[src/rtl/rf_write_sequencer_pkg.sv]
// Shared types and constants for the register-file write sequencer.
package rf_write_sequencer_pkg;

  localparam int unsigned RF_ADDR_W     = 5;
  localparam int unsigned RF_DATA_W     = 32;
  localparam logic [RF_ADDR_W-1:0] RF_ZERO_REG = '0;
  localparam int unsigned RF_WSEQ_DEPTH = 4;

  typedef struct packed {
    logic [RF_ADDR_W-1:0] rd;
    logic [RF_DATA_W-1:0] data;
  } entry_t;

endpackage

[src/rtl/rf_write_sequencer_fifo.sv]
// Dual-push, single-pop circular queue of writeback entries.
// Entries are exposed oldest-first (ages[0] is the head) with per-slot valid bits.
module wseq_fifo
  import rf_write_sequencer_pkg::*;
#(
  parameter int unsigned DEPTH = RF_WSEQ_DEPTH
) (
  input  logic                      clk,
  input  logic                      rst_n,
  input  logic                      push_a,
  input  entry_t                    entry_a,
  input  logic                      push_b,
  input  entry_t                    entry_b,
  input  logic                      pop,
  output logic [$clog2(DEPTH):0]    count,
  output entry_t [DEPTH-1:0]        ages,
  output logic [DEPTH-1:0]          age_valid
);

  localparam int unsigned PTR_W = $clog2(DEPTH);
  localparam int unsigned CW    = PTR_W + 1;

  entry_t           mem [DEPTH];
  logic [PTR_W-1:0] head;
  logic [PTR_W-1:0] tail;
  logic             pop_eff;

  assign pop_eff = pop & (count != '0);

  // Entry a is the older one when both push; entry b lands after it.
  always_ff @(posedge clk) begin
    if (push_a) mem[tail] <= entry_a;
    if (push_b) mem[tail + PTR_W'(push_a)] <= entry_b;
  end

  always_ff @(posedge clk or negedge rst_n) begin
    if (!rst_n) begin
      head  <= '0;
      tail  <= '0;
      count <= '0;
    end else begin
      tail  <= tail + PTR_W'(push_a) + PTR_W'(push_b);
      if (pop_eff) head <= head + PTR_W'(1);
      count <= count + CW'(push_a) + CW'(push_b) - CW'(pop_eff);
    end
  end

  always_comb begin
    ages      = '0;
    age_valid = '0;
    for (int unsigned k = 0; k < DEPTH; k++) begin
      ages[k]      = mem[head + PTR_W'(k)];
      age_valid[k] = (CW'(k) < count);
    end
  end

endmodule

[src/rtl/rf_write_sequencer.sv]
// Write-port master for the 32x32 register file: queues ALU/load writebacks, drops r0.
// Optional pending-write forwarding is enabled by defining RF_WSEQ_FWD_EN.
module rf_write_sequencer
  import rf_write_sequencer_pkg::*;
#(
  parameter int unsigned DEPTH = RF_WSEQ_DEPTH
) (
  input  logic                 clk,
  input  logic                 rst_n,
  input  logic                 alu_valid,
  input  logic [RF_ADDR_W-1:0] alu_rd,
  input  logic [RF_DATA_W-1:0] alu_data,
  output logic                 alu_ready,
  input  logic                 mem_valid,
  input  logic [RF_ADDR_W-1:0] mem_rd,
  input  logic [RF_DATA_W-1:0] mem_data,
  output logic                 mem_ready,
  output logic [RF_ADDR_W-1:0] RW,
  output logic [RF_DATA_W-1:0] PW,
  output logic                 LE,
  output logic                 busy,
  input  logic [RF_ADDR_W-1:0] fwd_rs,
  output logic                 fwd_hit,
  output logic [RF_DATA_W-1:0] fwd_data
);

  localparam int unsigned CW = $clog2(DEPTH) + 1;

  logic [CW-1:0]      count;
  logic [CW-1:0]      free;
  entry_t [DEPTH-1:0] ages;
  logic [DEPTH-1:0]   age_valid;
  logic               push_mem;
  logic               push_alu;

  // Free space ignores this cycle's pop; the load path owns the last slot.
  assign free      = CW'(DEPTH) - count;
  assign mem_ready = (free >= CW'(1));
  assign alu_ready = (free >= CW'(2)) | ((free == CW'(1)) & ~mem_valid);

  assign push_mem = mem_valid & mem_ready & (mem_rd != RF_ZERO_REG);
  assign push_alu = alu_valid & alu_ready & (alu_rd != RF_ZERO_REG);

  wseq_fifo #(.DEPTH(DEPTH)) u_fifo (
    .clk       (clk),
    .rst_n     (rst_n),
    .push_a    (push_mem),
    .entry_a   ('{rd: mem_rd, data: mem_data}),
    .push_b    (push_alu),
    .entry_b   ('{rd: alu_rd, data: alu_data}),
    .pop       (busy),
    .count     (count),
    .ages      (ages),
    .age_valid (age_valid)
  );

  assign busy = (count != '0);
  assign LE   = busy;
  assign RW   = busy ? ages[0].rd   : '0;
  assign PW   = busy ? ages[0].data : '0;

`ifdef RF_WSEQ_FWD_EN
  // Scan oldest to youngest so the youngest match is left standing.
  always_comb begin
    fwd_hit  = 1'b0;
    fwd_data = '0;
    for (int unsigned k = 0; k < DEPTH; k++) begin
      if (age_valid[k] && (ages[k].rd == fwd_rs) && (fwd_rs != RF_ZERO_REG)) begin
        fwd_hit  = 1'b1;
        fwd_data = ages[k].data;
      end
    end
  end
`else
  logic unused_fwd;
  assign unused_fwd = ^{fwd_rs, ages, age_valid};
  assign fwd_hit    = 1'b0;
  assign fwd_data   = '0;
`endif

endmodule

[config.mk]
export PLATFORM = asap7
export DESIGN_NAME = rf_write_sequencer
export DESIGN_NICKNAME = d
export VERILOG_FILES = /design/src/rtl/rf_write_sequencer_pkg.sv /design/src/rtl/rf_write_sequencer_fifo.sv /design/src/rtl/rf_write_sequencer.sv
export SDC_FILE = /design/constraint.sdc
export NUM_CORES = 1
export LEC_CHECK = 0
export BUFFER_PORTS_ARGS = -buffer_cell BUFx2_ASAP7_75t_R
export CORE_UTILIZATION = 40
export CORNER = WC
export DETAILED_ROUTE_END_ITERATION = 12
export PLACE_DENSITY = 0.63
export SETUP_SLACK_MARGIN = 40.0
export SYNTH_ARGS = -nofsm -noshare
export SYNTH_HDL_FRONTEND = slang
export SYNTH_SLANG_ARGS = --single-unit
[constraint.sdc]
# times in ps, capacitances in fF
create_clock -name clk -period 650 [get_ports clk]
set_input_delay 32.5 -clock clk [delete_from_list [all_inputs] [get_ports clk]]
set_output_delay 32.5 -clock clk [all_outputs]
set_load 1 [all_outputs]
* Word-level counts from Yosys, hierarchy flattened *
Memory sizes are Yosys's and may differ from the RTL's.
Cells that the tools add are included.

word-level totals
  register bits = 7
  memory bits (writable) = 148
  input bits = 83
  output and inout port bits = 74
  logic and storage cells = 30
  memories kept = 1

memories
  name        words  bits a word  rd ports  clocked after memory_dff  write ports  RTL line                       RTL
  u_fifo.mem  4      37           1         0                         2            rf_write_sequencer_fifo.sv:23  entry_t mem [DEPTH];

cells by class
  add/sub/neg operators = 7
  magnitude comparators = 2
  equality and inequality tests = 1
  multiplexer cells = 6
  bitwise gates (word level) = 7
  reductions and logical operators = 3

operators with widths
  kind                                                                number
  2-to-1 mux 32 bit                                                   1
  nonzero test 5 bit                                                  2
  adder 3 x 1 -> 3 bit                                                2
  AND 1 bit                                                           5
  2-to-1 mux 5 bit                                                    1
  adder 2 x 1 -> 2 bit                                                2
  2-to-1 mux 1 bit                                                    4
  equality test 3 x 1 -> 1 bit (second input constant)                1
  greater-or-equal comparator 3 x 1 -> 1 bit (second input constant)  1
  greater-or-equal comparator 3 x 2 -> 1 bit (second input constant)  1
  nonzero test 3 bit                                                  1
  subtractor 3 x 1 -> 3 bit                                           1
  subtractor 3 bit (first input constant)                             1
  adder 2 x 1 -> 2 bit (second input constant)                        1
  NOT 1 bit                                                           1
  OR 1 bit                                                            1

* Depth between registers and ports, before layout *
Gate-level depths: netlist (run 1).

  word-level depth = 8
  mapped depth = 15
  mapped depth without buffers = 9

* By module *
A second synthesis (run 1) with hierarchy kept.

second synthesis, totals
  cell total of the unflattened synthesis = 1505
  area total of the unflattened synthesis = 171.869 sq um

by module, submodules not included
  module              instances  cells each  area an instance (sq um)  sequential area each (sq um)
  wseq_fifo           1          1418        163.150                   45.810
  rf_write_sequencer  1          87          8.719                     0.000

* Worst setup path before layout (run 1) *
OpenSTA, ideal clock, no wires.

  kind = reg-to-reg
  start = reg u_fifo.count[0]
  end = mem u_fifo.mem[3][16] (netlist bit)
  library setup time = 8.2 ps
  data arrival time = 686.4 ps
  data required time = 641.8 ps
  slack = -44.6 ps
  stages on the path, launching flop included = 16
  path buffers = 6
  period minus slack after synthesis = 694.6 ps
  cell sequence = DFFASRHQNx1 > BUFx2 > AND2x2 > AO22x1 > NOR2x1 > INVx1 > BUFx2 > BUFx2 > FAx1 > NAND2x1 > BUFx2 > BUFx2 > OR2x2 > AO21x1 > OA211x2 > BUFx3

RTL lines
  item                      RTL line                       RTL
  start: declaration        rf_write_sequencer_fifo.sv:15  output logic [$clog2(DEPTH):0] count,
  start signal: assignment  rf_write_sequencer_fifo.sv:44  count <= count + CW'(push_a) + CW'(push_b) - CW'(pop_eff);
  end: declaration          rf_write_sequencer_fifo.sv:23

==> results of run 1 <==
[per-stage QoR]
stage                     total power [mW]  instances  utilization, %  instance area [µm²]
final                                 1.57       1478            45.5                  155
after global routing                  1.62       1478            45.5                  155
after CTS                             1.56       1469            45.2                  154
after detailed placement              1.33       1280            40.2                  137
after global placement                1.32       1280            40.2                  137
after floorplan                       1.32       1206               -                  140
[layout make-up]
class	count	area [µm²]	share of cell area, %
Tap cell	136	3.97	2.56
Clock inverter	9	0.875	0.566
Sequential cell	155	45.8	29.6
Clock buffer	22	4.87	3.15
Multi-Input combinational cell	675	67.9	43.9
Tie cell	40	1.75	1.13
Inverter	121	5.38	3.48
Timing Repair Buffer	320	24.1	15.6
[how the worst max path moves through the flow]
stage,startpoint,to,slack [ps],cells after the start
global route,u_fifo.count[0],u_fifo.mem[3][9],39,11
global placement,u_fifo.count[1],u_fifo.mem[3][12],50,10
detailed placement,u_fifo.count[1],u_fifo.mem[3][12],46,10
floorplan,u_fifo.count[0],u_fifo.mem[3][16],23,15
finish,u_fifo.count[0],u_fifo.mem[3][9],55,11
CTS,u_fifo.count[0],u_fifo.mem[2][28],53,9
[cell usage after synthesis (3+ instances only)]
cell type	count
AOI21x1_ASAP7_75t_R	3
NAND2x1_ASAP7_75t_R	117
DFFHQNx1_ASAP7_75t_R	148
OA211x2_ASAP7_75t_R	149
DFFASRHQNx1_ASAP7_75t_R	7
BUFx3_ASAP7_75t_R	35
OR4x1_ASAP7_75t_R	40
AND2x2_ASAP7_75t_R	7
AO21x1_ASAP7_75t_R	149
AND3x1_ASAP7_75t_R	5
OA21x2_ASAP7_75t_R	38
BUFx2_ASAP7_75t_R	146
INVx1_ASAP7_75t_R	120
BUFx6f_ASAP7_75t_R	34
XNOR2x2_ASAP7_75t_R	6
AO32x1_ASAP7_75t_R	76
OR2x2_ASAP7_75t_R	74
[metal layers]
| layer | vias up | share of wire, % | GRT usage, % |
|---|---|---|---|
| M1 | 4269 | - | - |
| M2 | 6131 | 37 | 23.4 |
| M3 | 865 | 50 | 21.5 |
| M4 | 118 | 11 | 2.69 |
| M5 | 0 | 2.7 | 2.32 |
| M6 | 0 | 0 | 0 |
| M7 | - | 0 | 0 |
[power by group through the flow]
stage | logic, mW | registers (mW) | clock network, mW
2_1_floorplan | 0.823 | 0.496 | 0
3_3_place_gp | 0.820 | 0.502 | 0
3_5_place_dp | 0.825 | 0.502 | 0
4_1_cts | 0.842 | 0.494 | 0.226
5_1_grt | 0.888 | 0.500 | 0.234
6_report | 0.846 | 0.494 | 0.226
[tightest hold or removal path, stage by stage]
cell and delay [ps]:
BUFx2_ASAP7_75t_R 23, BUFx2_ASAP7_75t_R 32, AO32x1_ASAP7_75t_R 35, AO21x1_ASAP7_75t_R 26
[registers in the layout (all words and copies together), names as in the netlist]
signal and count:
u_fifo.tail 2, u_fifo.head 2, u_fifo.count 3, u_fifo.mem 148
[kinds of logic (layout without fill, tap and decap cells)]
logic type / after synthesis / after routing / share of synthesized area (%)
buffers and inverters: 336 / 472 / 17.4
xor gates and xnor gates: 8 / 8 / 0.953
other: 2 / 40 / 0.0635
adders and majority gates: 2 / 2 / 0.244
AOI/OAI and AO/OA: 418 / 418 / 31.9
DFF: 155 / 155 / 33.3
and+or+nand+nor: 247 / 247 / 16.2
[placed cells by master (no fill, tap or decap), types with 3 or more instances in the layout]
cell type / Yosys / routed
OR2x2_ASAP7_75t_R: 74 / 74
NAND2x1_ASAP7_75t_R: 117 / 117
AO21x1_ASAP7_75t_R: 149 / 148
OA21x2_ASAP7_75t_R: 38 / 38
XNOR2x2_ASAP7_75t_R: 6 / 6
AO32x1_ASAP7_75t_R: 76 / 74
AND3x1_ASAP7_75t_R: 5 / 4
BUFx6f_ASAP7_75t_R: 34 / 5
TIEHIx1_ASAP7_75t_R: 1 / 7
OA211x2_ASAP7_75t_R: 149 / 149
AND2x2_ASAP7_75t_R: 7 / 6
INVx5_ASAP7_75t_R: 0 / 3
INVx6_ASAP7_75t_R: 0 / 3
AOI21x1_ASAP7_75t_R: 3 / 3
BUFx2_ASAP7_75t_R: 146 / 302
DFFHQNx1_ASAP7_75t_R: 148 / 148
BUFx3_ASAP7_75t_R: 35 / 10
OR4x1_ASAP7_75t_R: 40 / 40
TIELOx1_ASAP7_75t_R: 1 / 33
BUFx4f_ASAP7_75t_R: 0 / 3
BUFx24_ASAP7_75t_R: 0 / 3
INVx3_ASAP7_75t_R: 1 / 5
BUFx10_ASAP7_75t_R: 0 / 17
DFFASRHQNx1_ASAP7_75t_R: 7 / 7
INVx1_ASAP7_75t_R: 120 / 117
[what timing repair did]
| item | CTS | global route |
|---|---|---|
| pin swaps | 1 | 1 |
| gates resized for setup | 0 | 6 |
| endpoints found under the hold margin | 155 | 8 |
| setup buffers | 1 | 3 |
| setup endpoints to repair | 10 | 40 |
| cloned | 0 | 0 |
| hold buffers | 157 | 6 |
==> flow_summary.rst, run 1 <==
.. list-table::
   :header-rows: 1

   * - Metric
     - Value
   * - Period utilization
     - 91.5%
   * - Critical path launch point type
     - flop
   * - Status
     - finished, final reports clean
   * - Most Frequent Cell on Critical Path
     - BUFx2_ASAP7_75t_R
   * - Power share of the combinational group
     - 54.0%
   * - Switching power share of the total
     - 35.4%
   * - Number of buffers created by CTS
     - 17
   * - Vias after detailed routing
     - 11383
   * - Hold Path Sink
     - u_fifo.mem[2][27]
   * - Highest ir drop seen on vdd
     - 3.41 mV
   * - First-pass GRT wire length
     - 5540 µm
   * - Share of cells above drive strength 1
     - 47.3%
   * - Layout-stage area growth over the synthesis result
     - 12.3%
   * - Clock tree from TritonCTS
     - built
   * - Power density over the cells
     - 10100 mW/mm²
   * - Root Driver
     - BUFx4_ASAP7_75t_R
   * - Cells taking the most area after synthesis
     - DFFHQNx1_ASAP7_75t_R (31%), OA211x2_ASAP7_75t_R (13%), AO21x1_ASAP7_75t_R (9.5%), BUFx2_ASAP7_75t_R (7.7%), NAND2x1_ASAP7_75t_R (7.4%)
   * - Final slew viol count
     - 0
   * - Worst slew margin relative to its limit
     - 16.7%
   * - Data required time of the critical path
     - 765 ps
   * - Final HPWL from detailed placement
     - 2110 µm
   * - Total routing resource utilization after global routing
     - 10.3%
   * - Top-level I/O count
     - 157
   * - Share of total power in the clock network
     - 14.4%
   * - Die span in x
     - 20.6 µm
   * - Count of cell types in the netlist
     - 27
   * - Number of vias per cell after detailed routing
     - 7.70
   * - DRC errors left
     - 0
   * - Clock period minus worst slack
     - 595 ps
   * - GPL Wtd Cong
     - 0.541
   * - Average cell area after synthesis
     - 0.118 µm²
   * - First DRT Iteration DRCs
     - 270
   * - Switching component of the power
     - 0.553 mW
   * - Final antenna-violating net count
     - 0
   * - Number of cell instances on the worst register-to-register path
     - 11
   * - Internal power
     - 1.01 mW
   * - Biggest fanout along the worst timing path
     - 6
   * - Count of buffering cells on the critical path with inverters included
     - 4
   * - Port bufs
     - 118
   * - Type of the worst setup path
     - reg -> reg
   * - Transition time at the pin with the least slew margin
     - 267 ps
   * - Max Clock Freq
     - 1680 MHz
   * - Sink count of the clock tree
     - 155
   * - Startpoint of the most critical register-to-register path
     - u_fifo.count[0]
   * - Delay of the slowest cell on the worst path
     - 114 ps
   * - Crit-path leading delay family
     - buffers and inverters
   * - Leakage
     - 1710 nW
   * - Worst Hold Slack
     - 3.92 ps
   * - Synth top area share
     - 31.3%
   * - Hold path start
     - alu_data[27]
   * - Register bit count reported by yosys
     - 155
   * - Post-Place Worst Slack
     - 45.6 ps
   * - Number of global-route vias before repair
     - 10378
   * - Setup slack, reg-to-reg
     - 55 ps
   * - Routed wl M3
     - 1800 µm
   * - Total number of placement rows
     - 68
   * - Avg WL per Cell
     - 2.46 µm
   * - Number of levels the H-tree was split into
     - 4
   * - CP max-delay cell
     - DFFASRHQNx1_ASAP7_75t_R
   * - Total number of nets in the final design
     - 1414
   * - Sequential-to-total area share from yosys stat
     - 33.3%
   * - Critical path capture point type
     - flop
   * - Reg power frac
     - 31.5%
   * - Die Area
     - 422 µm²
   * - Synth Instances
     - 1168
   * - Number of endpoints with negative hold slack in the final report
     - 0
   * - Maximum buffer depth of the clock tree
     - 2
   * - Number of violations of the max-capacitance limit
     - 0
   * - Remaining Overflow, GRT
     - 0
   * - Wl on M2
     - 1330 µm
   * - Initial standard-cell utilization of the core
     - 40.5%
   * - Data arrival time of the worst path
     - 710 ps
   * - Post-route clock skew
     - 8.82 ps
   * - Detailed-routed wire length on M4
     - 402 µm
   * - Clock transition at the register clock pins on the worst setup and hold paths after CTS
     - 26 ps
   * - Detailed-routing iteration count for the pre-antenna-repair pass
     - 7
   * - Cell taking the most area after synthesis
     - DFFHQNx1_ASAP7_75t_R
   * - Pin count of the biggest net entering global routing
     - 119
   * - Class of the worst hold path
     - in -> reg
   * - Async S/R FF share, synth
     - 4.52%
   * - Antenna diodes
     - 0
   * - Number of cells traversed by the worst hold path
     - 4
   * - Latest clock arrival within the worst-skew pair
     - 126 ps
   * - Netlist area before placement
     - 138 µm²
   * - RSZ-0062 raised after global routing
     - no
   * - Number of fill cells in the layout
     - 1811
   * - Final wirelength
     - 3630 µm
   * - Count of synthesis-stage warnings from yosys
     - 1
   * - Most used DFF post-synth
     - DFFHQNx1_ASAP7_75t_R
   * - Setup TNS Final
     - 0 ps
   * - Chain of cells forming the critical path
     - BUFx2 > NAND2x1 > OA211x2 > INVx3 > FAx1 > NAND2x1 > BUFx2 > BUFx2 > OR2x2 > AO21x1 > OA211x2
   * - Worst Setup Slack, final
     - 55.5 ps
   * - Final setup viols
     - 0
   * - Vertical extent of the die
     - 20.6 µm
   * - Worst reg2reg path endpoint
     - u_fifo.mem[3][9]
   * - Core area
     - 340 µm²
(Power assumes the default switching activity.)
==> inputs of run 2 (changes only) <==
--- a/config.mk
+++ b/config.mk
@@ -6,10 +6,11 @@
 export NUM_CORES = 1
 export LEC_CHECK = 0
 export BUFFER_PORTS_ARGS = -buffer_cell BUFx2_ASAP7_75t_R
-export CORE_UTILIZATION = 40
+export CORE_UTILIZATION = 45
 export CORNER = WC
 export DETAILED_ROUTE_END_ITERATION = 12
-export PLACE_DENSITY = 0.63
+export MAX_ROUTING_LAYER = M5
+export PLACE_DENSITY = 0.69
 export SETUP_SLACK_MARGIN = 40.0
 export SYNTH_ARGS = -nofsm -noshare
 export SYNTH_HDL_FRONTEND = slang
==> flow_summary.rst, run 2 (synthesized netlist as in run 1, its figures left out) <==
.. list-table::
   :header-rows: 1

   * - Metric
     - Value
   * - Status
     - finished, final reports clean (unchanged)
   * - Detailed-routed wire length on M4
     - 424 µm (was 402 µm)
   * - Class of the worst hold path
     - in -> reg (unchanged)
   * - Root Driver
     - BUFx4_ASAP7_75t_R (unchanged)
   * - Commonest non-fill, non-tap cell in the layout
     - BUFx2_ASAP7_75t_R (unchanged)
   * - CP max-delay cell
     - DFFASRHQNx1_ASAP7_75t_R (unchanged)
   * - Biggest fanout along the worst timing path
     - 54 (was 6)
   * - Total routing resource utilization after global routing
     - 14.6% (was 10.3%)
   * - Final setup viols
     - 0 (unchanged)
   * - Layout-stage area growth over the synthesis result
     - 12.4% (was 12.3%)
   * - Routed wl M3
     - 1730 µm (was 1800 µm)
   * - Clock tree from TritonCTS
     - built (unchanged)
   * - Port bufs
     - 118 (unchanged)
   * - Initial standard-cell utilization of the core
     - 45.7% (was 40.5%)
   * - Remaining Overflow, GRT
     - 0 (unchanged)
   * - Number of vias per cell after detailed routing
     - 7.79 (was 7.70)
   * - Period utilization
     - 91.9% (was 91.5%)
   * - Share of total power in the clock network
     - 13.9% (was 14.4%)
   * - Most flop-heavy register
     - u_fifo.mem (unchanged)
   * - Worst Hold Slack
     - 4.64 ps (was 3.92 ps)
   * - Die Area
     - 380 µm² (was 422 µm²)
   * - Delay of the slowest cell on the worst path
     - 113 ps (was 114 ps)
   * - Avg WL per Cell
     - 2.42 µm (was 2.46 µm)
   * - Power share of the combinational group
     - 54.5% (was 54.0%)
   * - Die span in x
     - 19.5 µm (was 20.6 µm)
   * - Number of violations of the max-capacitance limit
     - 0 (unchanged)
   * - Final wirelength
     - 3580 µm (was 3630 µm)
   * - Summed area of non-filler cells in the final layout
     - 155 µm² (about the same)
   * - Number of global-route vias before repair
     - 10298 (was 10378)
   * - Top-level I/O count
     - 157 (unchanged)
   * - Largest registers ranked by flip-flop count
     - u_fifo.mem x148, u_fifo.count x3 (unchanged)
   * - Internal power
     - 1.00 mW (was 1.01 mW)
   * - Total number of nets in the final design
     - 1422 (was 1414)
   * - Crit-path leading delay family
     - simple AND/OR/NAND/NOR gates (was buffers and inverters)
   * - DP Cell Count
     - 1267 (was 1280)
   * - Final antenna-violating net count
     - 0 (unchanged)
   * - GPL Wtd Cong
     - 0.589 (was 0.541)
   * - Wl on M2
     - 1330 µm (about the same)
   * - Data required time of the critical path
     - 767 ps (was 765 ps)
   * - Commonest cells after routing, fill and taps aside
     - BUFx2_ASAP7_75t_R (310), OA211x2_ASAP7_75t_R (149), AO21x1_ASAP7_75t_R (148), DFFHQNx1_ASAP7_75t_R (148) (was BUFx2_ASAP7_75t_R (302), OA211x2_ASAP7_75t_R (149), AO21x1_ASAP7_75t_R (148), DFFHQNx1_ASAP7_75t_R (148))
   * - Switching power share of the total
     - 35.5% (was 35.4%)
   * - Final core utilization
     - 51.3% (was 45.5%)
   * - Dpl cell area
     - 136 µm² (was 137 µm²)
   * - Final slew viol count
     - 0 (unchanged)
   * - Setup TNS Final
     - 0 ps (unchanged)
   * - Seq. cell area
     - 45.8 µm² (unchanged)
   * - Total number of placement rows
     - 64 (was 68)
   * - Transition time at the pin with the least slew margin
     - 264 ps (was 267 ps)
   * - Vias after detailed routing
     - 11525 (was 11383)
   * - RSZ-0062 raised after global routing
     - yes (was no)
   * - Reg power frac
     - 31.5% (about the same)
   * - Vertical extent of the die
     - 19.5 µm (was 20.6 µm)
   * - Multi-input combinational cell area
     - 67.9 µm² (about the same)
   * - First-pass GRT wire length
     - 5460 µm (was 5540 µm)
   * - Maximum buffer depth of the clock tree
     - 2 (unchanged)
   * - Number of endpoints with negative hold slack in the final report
     - 0 (unchanged)
   * - Clock period minus worst slack
     - 598 ps (was 595 ps)
   * - DRC errors left
     - 0 (unchanged)
   * - Number of fill cells in the layout
     - 1642 (was 1811)
   * - Clock transition at the register clock pins on the worst setup and hold paths after CTS
     - 26 ps (about the same)
   * - Worst slew margin relative to its limit
     - 17.6% (was 16.7%)
   * - Number of buffers created by CTS
     - 17 (unchanged)
   * - Post-route clock skew
     - 8.96 ps (was 8.82 ps)
   * - Final HPWL from detailed placement
     - 1980 µm (was 2110 µm)
   * - Highest ir drop seen on vdd
     - 4.70 mV (was 3.41 mV)
   * - Type of the worst setup path
     - reg -> reg (unchanged)
   * - Leakage
     - 1710 nW (about the same)
   * - First DRT Iteration DRCs
     - 309 (was 270)
   * - Count of placed standard cells in the final layout, fillers left out
     - 1479 (was 1478)
   * - Core area
     - 301 µm² (was 340 µm²)
   * - Latest clock arrival within the worst-skew pair
     - 126 ps (about the same)
   * - Flip-flop count of the largest register, all copies and words added
     - 148 (unchanged)
   * - Chain of cells forming the critical path
     - AND2x4 > AO22x2 > NOR2x1 > INVx2 > FAx1 > NAND2x1 > BUFx5 > OR4x1 > OA211x2 (was BUFx2 > NAND2x1 > OA211x2 > INVx3 > FAx1 > NAND2x1 > BUFx2 > BUFx2 > OR2x2 > AO21x1 > OA211x2)
   * - Pin count of the biggest net entering global routing
     - 119 (unchanged)
   * - Number of levels the H-tree was split into
     - 4 (unchanged)
   * - Critical path launch point type
     - flop (unchanged)
   * - Detailed-routing iteration count for the pre-antenna-repair pass
     - 4 (was 7)
   * - Max Clock Freq
     - 1670 MHz (was 1680 MHz)
   * - Power density over the cells
     - 10100 mW/mm² (about the same)
   * - Sink count of the clock tree
     - 155 (unchanged)
   * - Count of buffering cells on the critical path with inverters included
     - 2 (was 4)
   * - Share of cells above drive strength 1
     - 47.6% (was 47.3%)
   * - Switching component of the power
     - 0.554 mW (was 0.553 mW)
   * - Data arrival time of the worst path
     - 714 ps (was 710 ps)
   * - Critical path capture point type
     - flop (unchanged)
   * - Antenna diodes
     - 0 (unchanged)
[run 2: changes by cell type in the layout (fill, tap and decap cells not counted)]
cell                delta
BUFx2_ASAP7_75t_R      +8
BUFx5_ASAP7_75t_R      +4
INVx5_ASAP7_75t_R      +3
BUFx6f_ASAP7_75t_R     -2
INVx6_ASAP7_75t_R      -2
AND3x1_ASAP7_75t_R     +1
AND3x2_ASAP7_75t_R     -1
BUFx10_ASAP7_75t_R     -1
BUFx24_ASAP7_75t_R     -1
BUFx3_ASAP7_75t_R      -1
BUFx4f_ASAP7_75t_R     +1
BUFx8_ASAP7_75t_R      +1
INVx3_ASAP7_75t_R      -1
[run 2: final timing paths]
path	slack, ps	cells after the start	from	end
max	52	9	u_fifo.count[0]	u_fifo.mem[1][16]
min	5	4	alu_data[20]	u_fifo.mem[0][20]
max reg2reg	52	9	u_fifo.count[0]	u_fifo.mem[1][16]
min reg2reg	97	2	u_fifo.mem[0][18]	u_fifo.mem[0][18]
max in group asynchronous	599	6	rst_n	u_fifo.head[1]
min in group asynchronous	16	6	rst_n	u_fifo.count[0]
[run 2: layout make-up]
type | count | share of cell area (%)
inverter | 121 | 3.48
clock buffer | 23 | 3.04
timing repair buffer | 328 | 15.9
multi-input combinational | 675 | 43.9
clock inverter | 9 | 0.565
sequential | 155 | 29.6
tie | 40 | 1.13
tap | 128 | 2.41
[run 2: power groups by stage]
stage	registers, mW	logic (mW)	clock network (mW)
2_1_floorplan	0.496	0.823	0
6_report	0.492	0.851	0.218
4_1_cts	0.492	0.842	0.218
3_3_place_gp	0.500	0.816	0
5_1_grt	0.498	0.889	0.226
3_5_place_dp	0.501	0.822	0
[run 2: tightest hold or removal path, cell delays in order]
cell                delay (ps)
BUFx2_ASAP7_75t_R           23
BUFx2_ASAP7_75t_R           33
AO32x1_ASAP7_75t_R          36
AO21x1_ASAP7_75t_R          26
[run 2: through the flow]
| step | power, mW | setup WS, ps |
|---|---|---|
| after floorplan | 1.32 | 23.3 |
| after detailed placement | 1.32 | 41.0 |
| after global placement | 1.32 | 46.1 |
| after CTS | 1.55 | 45.4 |
| after global routing | 1.61 | 37.2 |
| final | 1.56 | 52.4 |
[run 2: what timing repair did]
item,CTS,global route
endpoints found under the hold margin,155,18
gates resized for setup,0,3
setup endpoints to repair,32,67
pin swaps,1,2
hold buffers,162,12
setup buffers,3,3
[run 2: per-layer routing]
layer	vias up	global-route usage (%)	part of all wire [%]
M5	0	2.37	2.6
M4	123	2.74	12
M3	976	23.0	48
M7	-	-	0
M6	0	-	0
M1	4288	-	-
M2	6138	26.4	37
